--- src/rtl/pipe_skid_reg.sv ---
`default_nettype none
// ============================================================================
// Module   : pipe_skid_reg
// Brief    : Elastic pipeline register for stage boundaries, with a 2-entry
//            skid buffer (main + skid) and valid/ready handshakes on both
//            sides. in_ready is registered, so no combinational ready path
//            crosses from downstream to upstream.
// Revision : 1.0 - initial release
// ============================================================================
module pipe_skid_reg #(
  parameter int NBIT = 12
) (
  input  logic            clk,
  input  logic            reset,
  input  logic            flush_i,
  input  logic            in_valid_i,
  input  logic [NBIT-1:0] in_data_i,
  output logic            in_ready_o,
  output logic            out_valid_o,
  output logic [NBIT-1:0] out_data_o,
  input  logic            out_ready_i,
  output logic [1:0]      occupancy_o
);

  // The state encoding is the occupancy count, so occupancy_o reads it directly.
  typedef enum logic [1:0] {
    S_EMPTY = 2'd0,
    S_BUSY  = 2'd1,
    S_FULL  = 2'd2
  } state_e;

  state_e            state_q;
  logic [NBIT-1:0]   main_q;
  logic [NBIT-1:0]   skid_q;
  logic              in_ready_q;
  logic              out_valid_q;

  logic              w_in_fire;
  logic              w_out_fire;

  assign w_in_fire  = in_valid_i  & in_ready_q;
  assign w_out_fire = out_valid_q & out_ready_i;

  assign in_ready_o  = in_ready_q;
  assign out_valid_o = out_valid_q;
  assign out_data_o  = main_q;
  assign occupancy_o = state_q;

  // Storage FSM: state, data registers and the registered handshake outputs.
  // Flush outranks every handshake; a word offered alongside it is dropped.
  always_ff @(posedge clk or negedge reset) begin
    if (!reset) begin
      state_q     <= S_EMPTY;
      main_q      <= '0;
      skid_q      <= '0;
      in_ready_q  <= 1'b1;
      out_valid_q <= 1'b0;
    end else if (flush_i) begin
      state_q     <= S_EMPTY;
      main_q      <= '0;
      skid_q      <= '0;
      in_ready_q  <= 1'b1;
      out_valid_q <= 1'b0;
    end else begin
      case (state_q)
        S_EMPTY: begin
          if (w_in_fire) begin
            state_q     <= S_BUSY;
            main_q      <= in_data_i;
            out_valid_q <= 1'b1;
            in_ready_q  <= 1'b1;
          end
        end
        S_BUSY: begin
          if (w_in_fire && w_out_fire) begin
            // Pass-through: the departing word is replaced in the same cycle.
            main_q <= in_data_i;
          end else if (w_in_fire) begin
            // Downstream stalled: park the new word behind the main entry.
            state_q    <= S_FULL;
            skid_q     <= in_data_i;
            in_ready_q <= 1'b0;
          end else if (w_out_fire) begin
            // main_q keeps its last value; out_valid qualifies it.
            state_q     <= S_EMPTY;
            out_valid_q <= 1'b0;
            in_ready_q  <= 1'b1;
          end
        end
        S_FULL: begin
          // in_ready is low here, so only the drain side can move.
          if (w_out_fire) begin
            state_q    <= S_BUSY;
            main_q     <= skid_q;
            in_ready_q <= 1'b1;
          end
        end
        default: begin
          state_q     <= S_EMPTY;
          main_q      <= '0;
          skid_q      <= '0;
          in_ready_q  <= 1'b1;
          out_valid_q <= 1'b0;
        end
      endcase
    end
  end

endmodule
`default_nettype wire

--- config.mk ---
export PLATFORM = ihp-sg13g2
export DESIGN_NAME = pipe_skid_reg
export DESIGN_NICKNAME = d
export VERILOG_FILES = /design/src/rtl/pipe_skid_reg.sv
export SDC_FILE = /design/constraint.sdc
export NUM_CORES = 1
export LEC_CHECK = 0
export ABC_AREA = 1
export BUFFER_PORTS_ARGS = -buffer_cell sg13g2_buf_1
export CAP_MARGIN = 5
export CORE_UTILIZATION = 46
export CTS_CLUSTER_SIZE = 8
export DETAILED_ROUTE_END_ITERATION = 16
export GPL_TIMING_DRIVEN = 0
export PLACE_DENSITY = 0.71
export SLEW_MARGIN = 20
export SYNTH_ARGS = -nofsm -noshare
export SYNTH_HDL_FRONTEND = slang
export SYNTH_SLANG_ARGS = --single-unit
export TNS_END_PERCENT = 10
--- constraint.sdc ---
create_clock -name clk -period 2.25 [get_ports clk]
set_input_delay 0.225 -clock clk [delete_from_list [all_inputs] [get_ports clk]]
set_output_delay 0.225 -clock clk [all_outputs]
set_load 0.05 [all_outputs]
==> results of run 1 <==
[Yosys cell counts]
| master | instances | area share [%] |
|---|---|---|
| buf_2 | 2 | 0.72 |
| nand2_2 | 4 | 1.7 |
| a21oi_1 | 1 | 0.36 |
| buf_4 | 1 | 0.57 |
| nand2_1 | 62 | 18 |
| buf_1 | 3 | 0.86 |
| buf_8 | 1 | 0.93 |
| a22oi_1 | 13 | 5.6 |
| nor2b_1 | 1 | 0.36 |
| inv_1 | 10 | 2.2 |
| nor2_1 | 6 | 1.7 |
| o21ai_1 | 13 | 4.7 |
| nor2_2 | 3 | 1.3 |
| nand2b_1 | 13 | 4.7 |
| nor3_2 | 1 | 0.65 |
| nand3_1 | 5 | 1.8 |
| dfrbpq_1 | 28 | 54 |
[cell type report]
| cell class | instances | area (um2) |
|---|---|---|
| buffer | 7 | 78.0 |
| clock buffer | 5 | 72.6 |
| fill | 310 | 2360 |
| inverter | 10 | 54.4 |
| multi-input combinational | 122 | 1030 |
| sequential | 28 | 1370 |
| timing repair buffer | 43 | 312 |
[stage by stage]
step	setup WS (ns)	hold slack, ns	area, um2
after floorplan	1.14	0.268	2530
final	0.967	0.212	2920
after global routing	0.830	0.210	2920
after global placement	1.07	0.272	2760
after detailed placement	0.927	0.275	2840
after CTS	0.971	0.209	2920
[layer usage]
layer   global-route usage (%)  vias to the layer above  wire length, um
Metal1                       -                      660                -
Metal2                    17.2                      553             2800
Metal4                       0                        0              127
Metal5                       0                        -                0
Metal3                    8.88                       29             2020
[power breakdown]
part	switching [uW]	internal, uW
registers	54.0	888
logic	419	169
clock network	106	82.4
total	580	1140
[registers in the layout (all words and copies together) (netlist names)]
name         cells
in_ready_o       1
out_data_o      12
skid_q          12
out_valid_o      1
occupancy_o      2
[worst max-delay path by stage]
stage	endpoint	slack, ns	cells after the start
final	out_data_o[0]	0.97	10
after global routing	out_data_o[11]	0.83	10
after CTS	out_data_o[0]	0.97	10
after detailed placement	out_data_o[0]	0.93	12
after global placement	out_data_o[6]	1.07	8
after floorplan	out_data_o[0]	1.14	9
[kinds of logic (layout without fill, tap and decap cells)]
logic type,count (synthesis),count (layout),share of synthesized area (%)
buffers and inverters,17,65,5.23
AO/OA/AOI/OAI,27,27,10.6
AND/OR/NAND/NOR,95,95,30.0
flip-flops,28,28,54.2
[worst max-delay path: stages, from the launching register on]
cell	delay, ns
dfrbpq_1	0.25
nor2_2	0.08
inv_1	0.06
nor2_2	0.07
nand2_1	0.06
nand2_1	0.09
nor2_1	0.13
buf_4	0.13
buf_1	0.15
nand2b_1	0.10
nand2_1	0.05
==> run_results.csv, run 1 <==
group,metric,value,unit
clock_tree,cts_buffers,5,
drt,vias,1242,
timing,fmax,0.779,GHz
placement,globalplace.congestion,0.472,
timing,rsz0062_at_grt,"no",
floorplan,core,0.00527,mm2
placement,io_buffers,32,
critical_path,rr_endpoint,"out_data_o[0]",
floorplan,die-width,109,um
floorplan,n_tap_cell,0,
drt,wl,4940,um
finish,n_antenna_cell,0,
critical_path,crit_arrival,1.36,ns
timing,fin_worst_skew,0.00604,ns
logic_synthesis,syn_area_per_cell,15.2,um2
finish,drive_above_1_share,7.91,%
floorplan,die-area,0.0119,mm2
global_route,grt_max_degree,9,
critical_path,critPathKind,"flip-flop to flip-flop",
timing,setup_viol,0,
drt,drt_iter0_markers,42,
global_route,grt_pass1_vias,1336,
drt,ant_nets,0,
flow_run,max_cap_violations,0,
critical_path,cp.required,2.33,ns
logic_synthesis,synth_nets,184,
finish,area_growth_syn_to_layout,15.2,%
logic_synthesis,yosysUniqueCellTypes,17,
status,outcome,"finished, final reports clean",
timing,drv_slew,0,
finish,fin_cells,215,
min_path,min_from,"in_data_i[7]",
global_route,grt_pass1_wl,8270,um
pwr,power_density,590,mW/mm2
logic_synthesis,synth_seq_cells,28,
timing,tns,0,ns
logic_synthesis,syn_area,0.00253,mm2
floorplan,rows,19,
placement,hpwlAfterDp,3990,um
critical_path,worstSetupEndpointType,"flip-flop",
timing,fanout_violations,0,
drt,dr.pass1.iters,4,
logic_synthesis,synth_cells,167,
min_path,hold_class,"input port to flip-flop",
pwr,leakage,0.157,uW
timing,finalCritPeriodShare,57.0,%
floorplan,die_y,109,um
global_route,overflow,0,
critical_path,worstRegToRegCells,10,
critical_path,rrSetupSlack,0.97,ns
floorplan,pin_count,33,
clock_tree,htree_levels,2,
clock_tree,cts-root-buf,"buf_4",
min_path,min_path_cells,3,
critical_path,setup.worst_path.start_class,"flip-flop",
finish,final_common_cell,"nand2_1",
timing,fin_crit,1.28,ns
global_route,antenna_found_initial,0,
placement,dp.cells,210,
clock_tree,cts_buffer_depth,2,
drt,vias_per_cell,5.78,
critical_path,worstReg2RegStart,"occupancy_o[0]",
clock_tree,cts_resized,0,
logic_synthesis,seq_area_frac_synth,54.2,%
drt,drc,0,
logic_synthesis,yosysWarnings,1,
pwr,vdd_drop_max,3.90,mV
timing,hold_viol,0,
pwr,total_power,1720,uW
min_path,worstHoldEndpoint,"skid_q[7]",
clock_tree,clkLatencyLatePin,0.20,ns
timing,tightest_slew,0.237,ns
floorplan,start_util,48.0,%
clock_tree,holdBufCountCts,0,
critical_path,critical_path.startpoint,"occupancy_o[0]",
global_route,grt_use_total,6.25,%
clock_tree,cts_sinks,28,
finish,fin_util,55.3,%
timing,maxSlewHeadroom,90.5,%
clock_tree,cts.clk_slew.worst_paths,0.05,ns
critical_path,cp_max_fo,8,
finish,finalNetCount,234,
drt,post_drt_wl_per_cell,23.0,um
clock_tree,cts_tree,"built",
clock_tree,cts_setup_buffers,0,
finish,layout_common_cells,"62 x nand2_1, 46 x buf_1, 28 x dfrbpq_1",
No activity file was read; power rests on OpenSTA's default activity.
==> inputs of run 2 (changes only) <==
--- a/config.mk
+++ b/config.mk
@@ -12,7 +12,7 @@
 export CTS_CLUSTER_SIZE = 8
 export DETAILED_ROUTE_END_ITERATION = 16
 export GPL_TIMING_DRIVEN = 0
-export PLACE_DENSITY = 0.71
+export PLACE_DENSITY = 0.74
 export SLEW_MARGIN = 20
 export SYNTH_ARGS = -nofsm -noshare
 export SYNTH_HDL_FRONTEND = slang
==> constraint.sdc (replaced) <==
create_clock -name clk -period 1.1 [get_ports clk]
set_input_delay 0.11 -clock clk [delete_from_list [all_inputs] [get_ports clk]]
set_output_delay 0.11 -clock clk [all_outputs]
set_load 0.05 [all_outputs]
==> run_results.csv, run 2 (synthesized netlist as in run 1, its figures left out) <==
group,metric,value,unit
status,outcome,"finished, final reports clean",
floorplan,die_y,109,um
drt,vias_per_cell,5.73,
global_route,antenna_found_initial,0,
global_route,grt_pass1_wl,8180,um
clock_tree,cts-root-buf,"buf_4",
timing,layout_setup_ws,0.0349,ns
drt,ant_nets,0,
pwr,vdd_drop_max,9.27,mV
flow_run,max_cap_violations,0,
timing,fmax,0.939,GHz
placement,globalplace.congestion,0.470,
drt,wl_metal2,3070,um
finish,final_common_cell,"buf_1",
timing,tns,0,ns
timing,drv_slew,0,
critical_path,rr_endpoint,"skid_q[10]",
timing,maxSlewHeadroom,89.8,%
floorplan,die-area,0.0119,mm2
min_path,worstHoldEndpoint,"skid_q[7]",
timing,fin_crit,1.07,ns
critical_path,cp.required,1.16,ns
critical_path,worstReg2RegStart,"in_ready_o",
global_route,grt_use_total,6.20,%
critical_path,setup.worst_path.start_class,"flip-flop",
finish,layout_common_cells,"61 x buf_1, 57 x nand2_1, 25 x dfrbpq_1",
global_route,grt_pass1_vias,1301,
global_route,overflow,0,
clock_tree,cts_buffers,5,
drt,drt_iter0_markers,93,
placement,hpwlAfterDp,3910,um
clock_tree,cts_sinks,28,
timing,rsz0062_at_grt,"yes",
clock_tree,cts_tree,"built",
drt,post_drt_wl_per_cell,22.7,um
critical_path,critPathKind,"flip-flop to flip-flop",
clock_tree,cts.clk_slew.worst_paths,0.06,ns
drt,wl_metal4,393,um
timing,hold_viol,0,
floorplan,n_tap_cell,0,
floorplan,die-width,109,um
finish,fin_util,61.9,%
timing,setup_viol,0,
min_path,min_path_cells,3,
critical_path,worstRegToRegCells,9,
drt,drc,0,
finish,drive_above_1_share,16.9,%
min_path,min_from,"in_data_i[7]",
drt,route.metal3.wl,2050,um
floorplan,rows,19,
clock_tree,clkLatencyLatePin,0.20,ns
placement,dp_slack,-0.0988,ns
finish,n_antenna_cell,0,
clock_tree,cts_buffer_depth,2,
critical_path,cp_max_fo,8,
critical_path,rrSetupSlack,0.03,ns
pwr,total_power,3930,uW
floorplan,pin_count,33,
clock_tree,htree_levels,2,
timing,finalCritPeriodShare,96.8,%
drt,wl,5520,um
placement,io_buffers,32,
global_route,grt_max_degree,9,
clock_tree,holdBufCountCts,0,
drt,vias,1393,
critical_path,crit_arrival,1.13,ns
drt,dr.pass1.iters,4,
finish,finalNetCount,259,
critical_path,worstSetupEndpointType,"flip-flop",
floorplan,start_util,48.0,%
timing,fin_worst_skew,0.00936,ns
pwr,leakage,0.142,uW
timing,tightest_slew,0.256,ns
pwr,power_density,1200,mW/mm2
finish,area_growth_syn_to_layout,29.0,%
floorplan,core,0.00527,mm2
timing,fanout_violations,0,
min_path,hold_class,"input port to flip-flop",
run 2: report_power, final:
group          internal (uW)  switching [uW]
Combinational            614             967
Sequential              1820             107
Clock                    199             222
Total                   2640            1300
run 2: layout make-up:
| class | instances | area, um2 |
|---|---|---|
| Timing Repair Buffer | 68 | 599 |
| Multi-Input combinational cell | 122 | 1050 |
| Fill cell | 291 | 2010 |
| Inverter | 10 | 58.1 |
| Clock buffer | 8 | 94.3 |
| Sequential cell | 28 | 1380 |
| Buffer | 7 | 87.1 |
run 2: critical path, cell delays in order, from the launching register on:
cell      delay [ns]
dfrbpq_2        0.20
inv_2           0.04
nand2_2         0.08
inv_1           0.08
nor2_1          0.06
nor2_1          0.09
nand2_2         0.08
buf_2           0.10
buf_4           0.10
o21ai_1         0.10
run 2: metrics by stage:
stage	std cells	hold WS [ns]	instance area, um2
after global routing	243	0.0884	3260
after detailed placement	211	0.277	2850
after floorplan	167	0.207	2530
after CTS	229	0.0861	3040
after global placement	199	0.273	2770
final	243	0.0958	3260
run 2: layer usage:
layer | global-route usage [%] | share of wire, % | vias to the layer above
Metal4 | 0.201 | 7.1 | 0
Metal5 | 0 | 0 | -
Metal2 | 17.4 | 56 | 613
Metal3 | 8.50 | 37 | 66
Metal1 | - | - | 714
run 2: how the worst max path moves through the flow:
| stage | depth (start not counted) | slack (ns) | from | end |
|---|---|---|---|---|
| floorplan | 7 | 0.01 | out_valid_o | out_data_o[0] |
| finish | 9 | 0.03 | in_ready_o | skid_q[10] |
| detailed placement | 11 | -0.1 | flush_i | out_data_o[7] |
| global route | 9 | -0.04 | occupancy_o[1] | out_data_o[7] |
| global placement | 8 | 0.05 | flush_i | out_data_o[6] |
| CTS | 11 | 0.0008 | occupancy_o[0] | out_data_o[7] |
run 2: timing repair:
action / CTS / global route
setup buffers: 10 / 16
gates resized for setup: 8 / 24
hold endpoints to repair: 0 / 0
endpoints found under the setup margin: 18 / 21
pin swaps: 6 / 12
gates cloned: 0 / 0
==> inputs of run 3 (changes only) <==
--- a/config.mk
+++ b/config.mk
@@ -6,13 +6,13 @@
 export NUM_CORES = 1
 export LEC_CHECK = 0
 export ABC_AREA = 1
-export BUFFER_PORTS_ARGS = -buffer_cell sg13g2_buf_1
 export CAP_MARGIN = 5
 export CORE_UTILIZATION = 46
 export CTS_CLUSTER_SIZE = 8
 export DETAILED_ROUTE_END_ITERATION = 16
+export DONT_BUFFER_PORTS = 1
 export GPL_TIMING_DRIVEN = 0
-export PLACE_DENSITY = 0.74
+export PLACE_DENSITY = 0.67
 export SLEW_MARGIN = 20
 export SYNTH_ARGS = -nofsm -noshare
 export SYNTH_HDL_FRONTEND = slang
==> run_results.csv, run 3 (synthesized netlist as in run 1, its figures left out) <==
group,metric,value,unit
status,outcome,"finished with violations",
status,violations,"fanout limit, setup timing",
floorplan,n_tap_cell,0,
drt,vias_per_cell,5.98,
timing,maxSlewHeadroom,78.8,%
timing,hold_viol,0,
finish,n_fill_cell,301,
placement,globalplace.congestion,0.483,
critical_path,cp_num_buf_inv,4,
floorplan,die-area,0.0119,mm2
critical_path,cp_slowest_cell,"dfrbpq_2",
finish,layout_common_cells,"48 x nand2_1, 24 x dfrbpq_1, 18 x nand2_2",
global_route,grt_pass1_vias,1201,
pwr,power_density,1260,mW/mm2
finish,finalNetCount,214,
drt,wl,5020,um
timing,finalCritPeriodShare,103,%
critical_path,critPathMostFrequentCell,"nand2_1",
drt,drt_iter0_markers,53,
critical_path,worstPathCellList,"nor2_2, buf_1, nand3_1, o21ai_1, inv_1, nand2_2, buf_8, buf_16, nand2_1, nand2_1",
global_route,antenna_found_initial,0,
clock_tree,htree_levels,2,
timing,tns,-0.322,ns
finish,fin_util,56.8,%
critical_path,cp.required,1.18,ns
floorplan,core,0.00527,mm2
finish,area_growth_syn_to_layout,18.4,%
pwr,p_switching,1250,uW
pwr,p_clk_share,11.1,%
timing,fin_crit,1.14,ns
placement,hpwlAfterDp,3500,um
critical_path,critPathKind,"flip-flop to flip-flop",
timing,whs,0.0165,ns
clock_tree,clkLatencyLatePin,0.20,ns
clock_tree,cts_buffers,5,
timing,rsz0062_at_grt,"yes",
critical_path,critical_path.startpoint,"occupancy_o[0]",
flow_run,max_cap_violations,0,
clock_tree,cts-root-buf,"buf_4",
drt,post_drt_wl_per_cell,25.4,um
global_route,grt_use_total,5.88,%
floorplan,die_y,109,um
floorplan,start_util,48.0,%
clock_tree,cts.clk_slew.worst_paths,0.05,ns
global_route,overflow,0,
critical_path,setup.worst_path.start_class,"flip-flop",
timing,tightest_slew,0.530,ns
timing,layout_setup_ws,-0.0354,ns
pwr,vdd_drop_max,7.74,mV
min_path,hold_class,"input port to flip-flop",
global_route,grt_max_degree,29,
floorplan,die-width,109,um
timing,fmax,0.881,GHz
critical_path,cp_max_fo,8,
drt,dr.pass1.iters,4,
pwr,switching_share,33.1,%
pwr,total_power,3780,uW
clock_tree,cts_tree,"built",
critical_path,worstSetupEndpointType,"flip-flop",
placement,place_area,0.00258,mm2
clock_tree,cts_buffer_depth,2,
timing,setup_viol,13,
floorplan,pin_count,33,
drt,drc,0,
placement,io_buffers,0,
timing,drv_slew,0,
timing,fanout_violations,2,
critical_path,worstReg2RegStart,"occupancy_o[0]",
finish,final_area,0.00300,mm2
finish,n_antenna_cell,0,
pwr,pwr-share-seq,61.8,%
drt,ant_nets,0,
critical_path,crit_arrival,1.22,ns
min_path,min_from,"in_data_i[4]",
critical_path,critical-path-max-stage-delay,0.28,ns
drt,vias,1184,
pwr,leakage,0.158,uW
floorplan,rows,19,
pwr,combPwrFrac,27.1,%
pwr,p_int,2530,uW
finish,final_common_cell,"nand2_1",
clock_tree,cts_sinks,28,
timing,fin_worst_skew,0.00335,ns
global_route,grt_pass1_wl,7600,um
finish,drive_above_1_share,26.3,%
critical_path,crit_family,"simple AND/OR/NAND/NOR gates",
==> run 3: metal layers <==
metal   wire (um)  GRT usage (%)
Metal5         15              0
Metal2       2720           15.2
Metal3       2140           9.09
Metal4        146              0
==> run 3: area by class of cell <==
class	count	area, um2	share of cell area [%]
Inverter	10	63.5	2.12
Multi-Input combinational cell	122	1090	36.2
Sequential cell	28	1380	46.0
Clock buffer	8	94.3	3.15
Buffer	6	79.8	2.66
Timing Repair Buffer	24	296	9.87
==> run 3: through the flow <==
step / instances / setup WS [ns]
finish: 198 / -0.0354
global route: 198 / -0.129
CTS: 193 / -0.000700
detailed placement: 174 / -0.316
global placement: 167 / -0.137
floorplan: 167 / 0.0122
==> run 3: power by group through the flow <==
stage / sequential, uW / clock [uW] / combinational, uW
6_report: 2340 / 418 / 1030
5_1_grt: 2370 / 469 / 1130
4_1_cts: 2340 / 435 / 845
3_5_place_dp: 2350 / 0 / 689
3_3_place_gp: 2340 / 0 / 626
2_1_floorplan: 2290 / 0 / 527
==> run 3: path summary, 6_finish.rpt <==
kind,to,slack [ns],depth (start not counted)
max,out_data_o[2],-0.04,10
min,skid_q[4],0.02,2
max reg2reg,out_data_o[2],-0.04,10
min reg2reg,skid_q[8],0.30,2
max in group asynchronous,out_data_o[11],0.20,1
min in group asynchronous,skid_q[11],0.62,1
==> run 3: what timing repair did <==
item,4_1_cts,5_1_grt
gates resized for setup,26,20
setup buffers,13,3
endpoints found under the hold margin,0,10
cloned,0,0
hold buffers,0,2
pin swaps,6,4
setup endpoints to repair,27,26
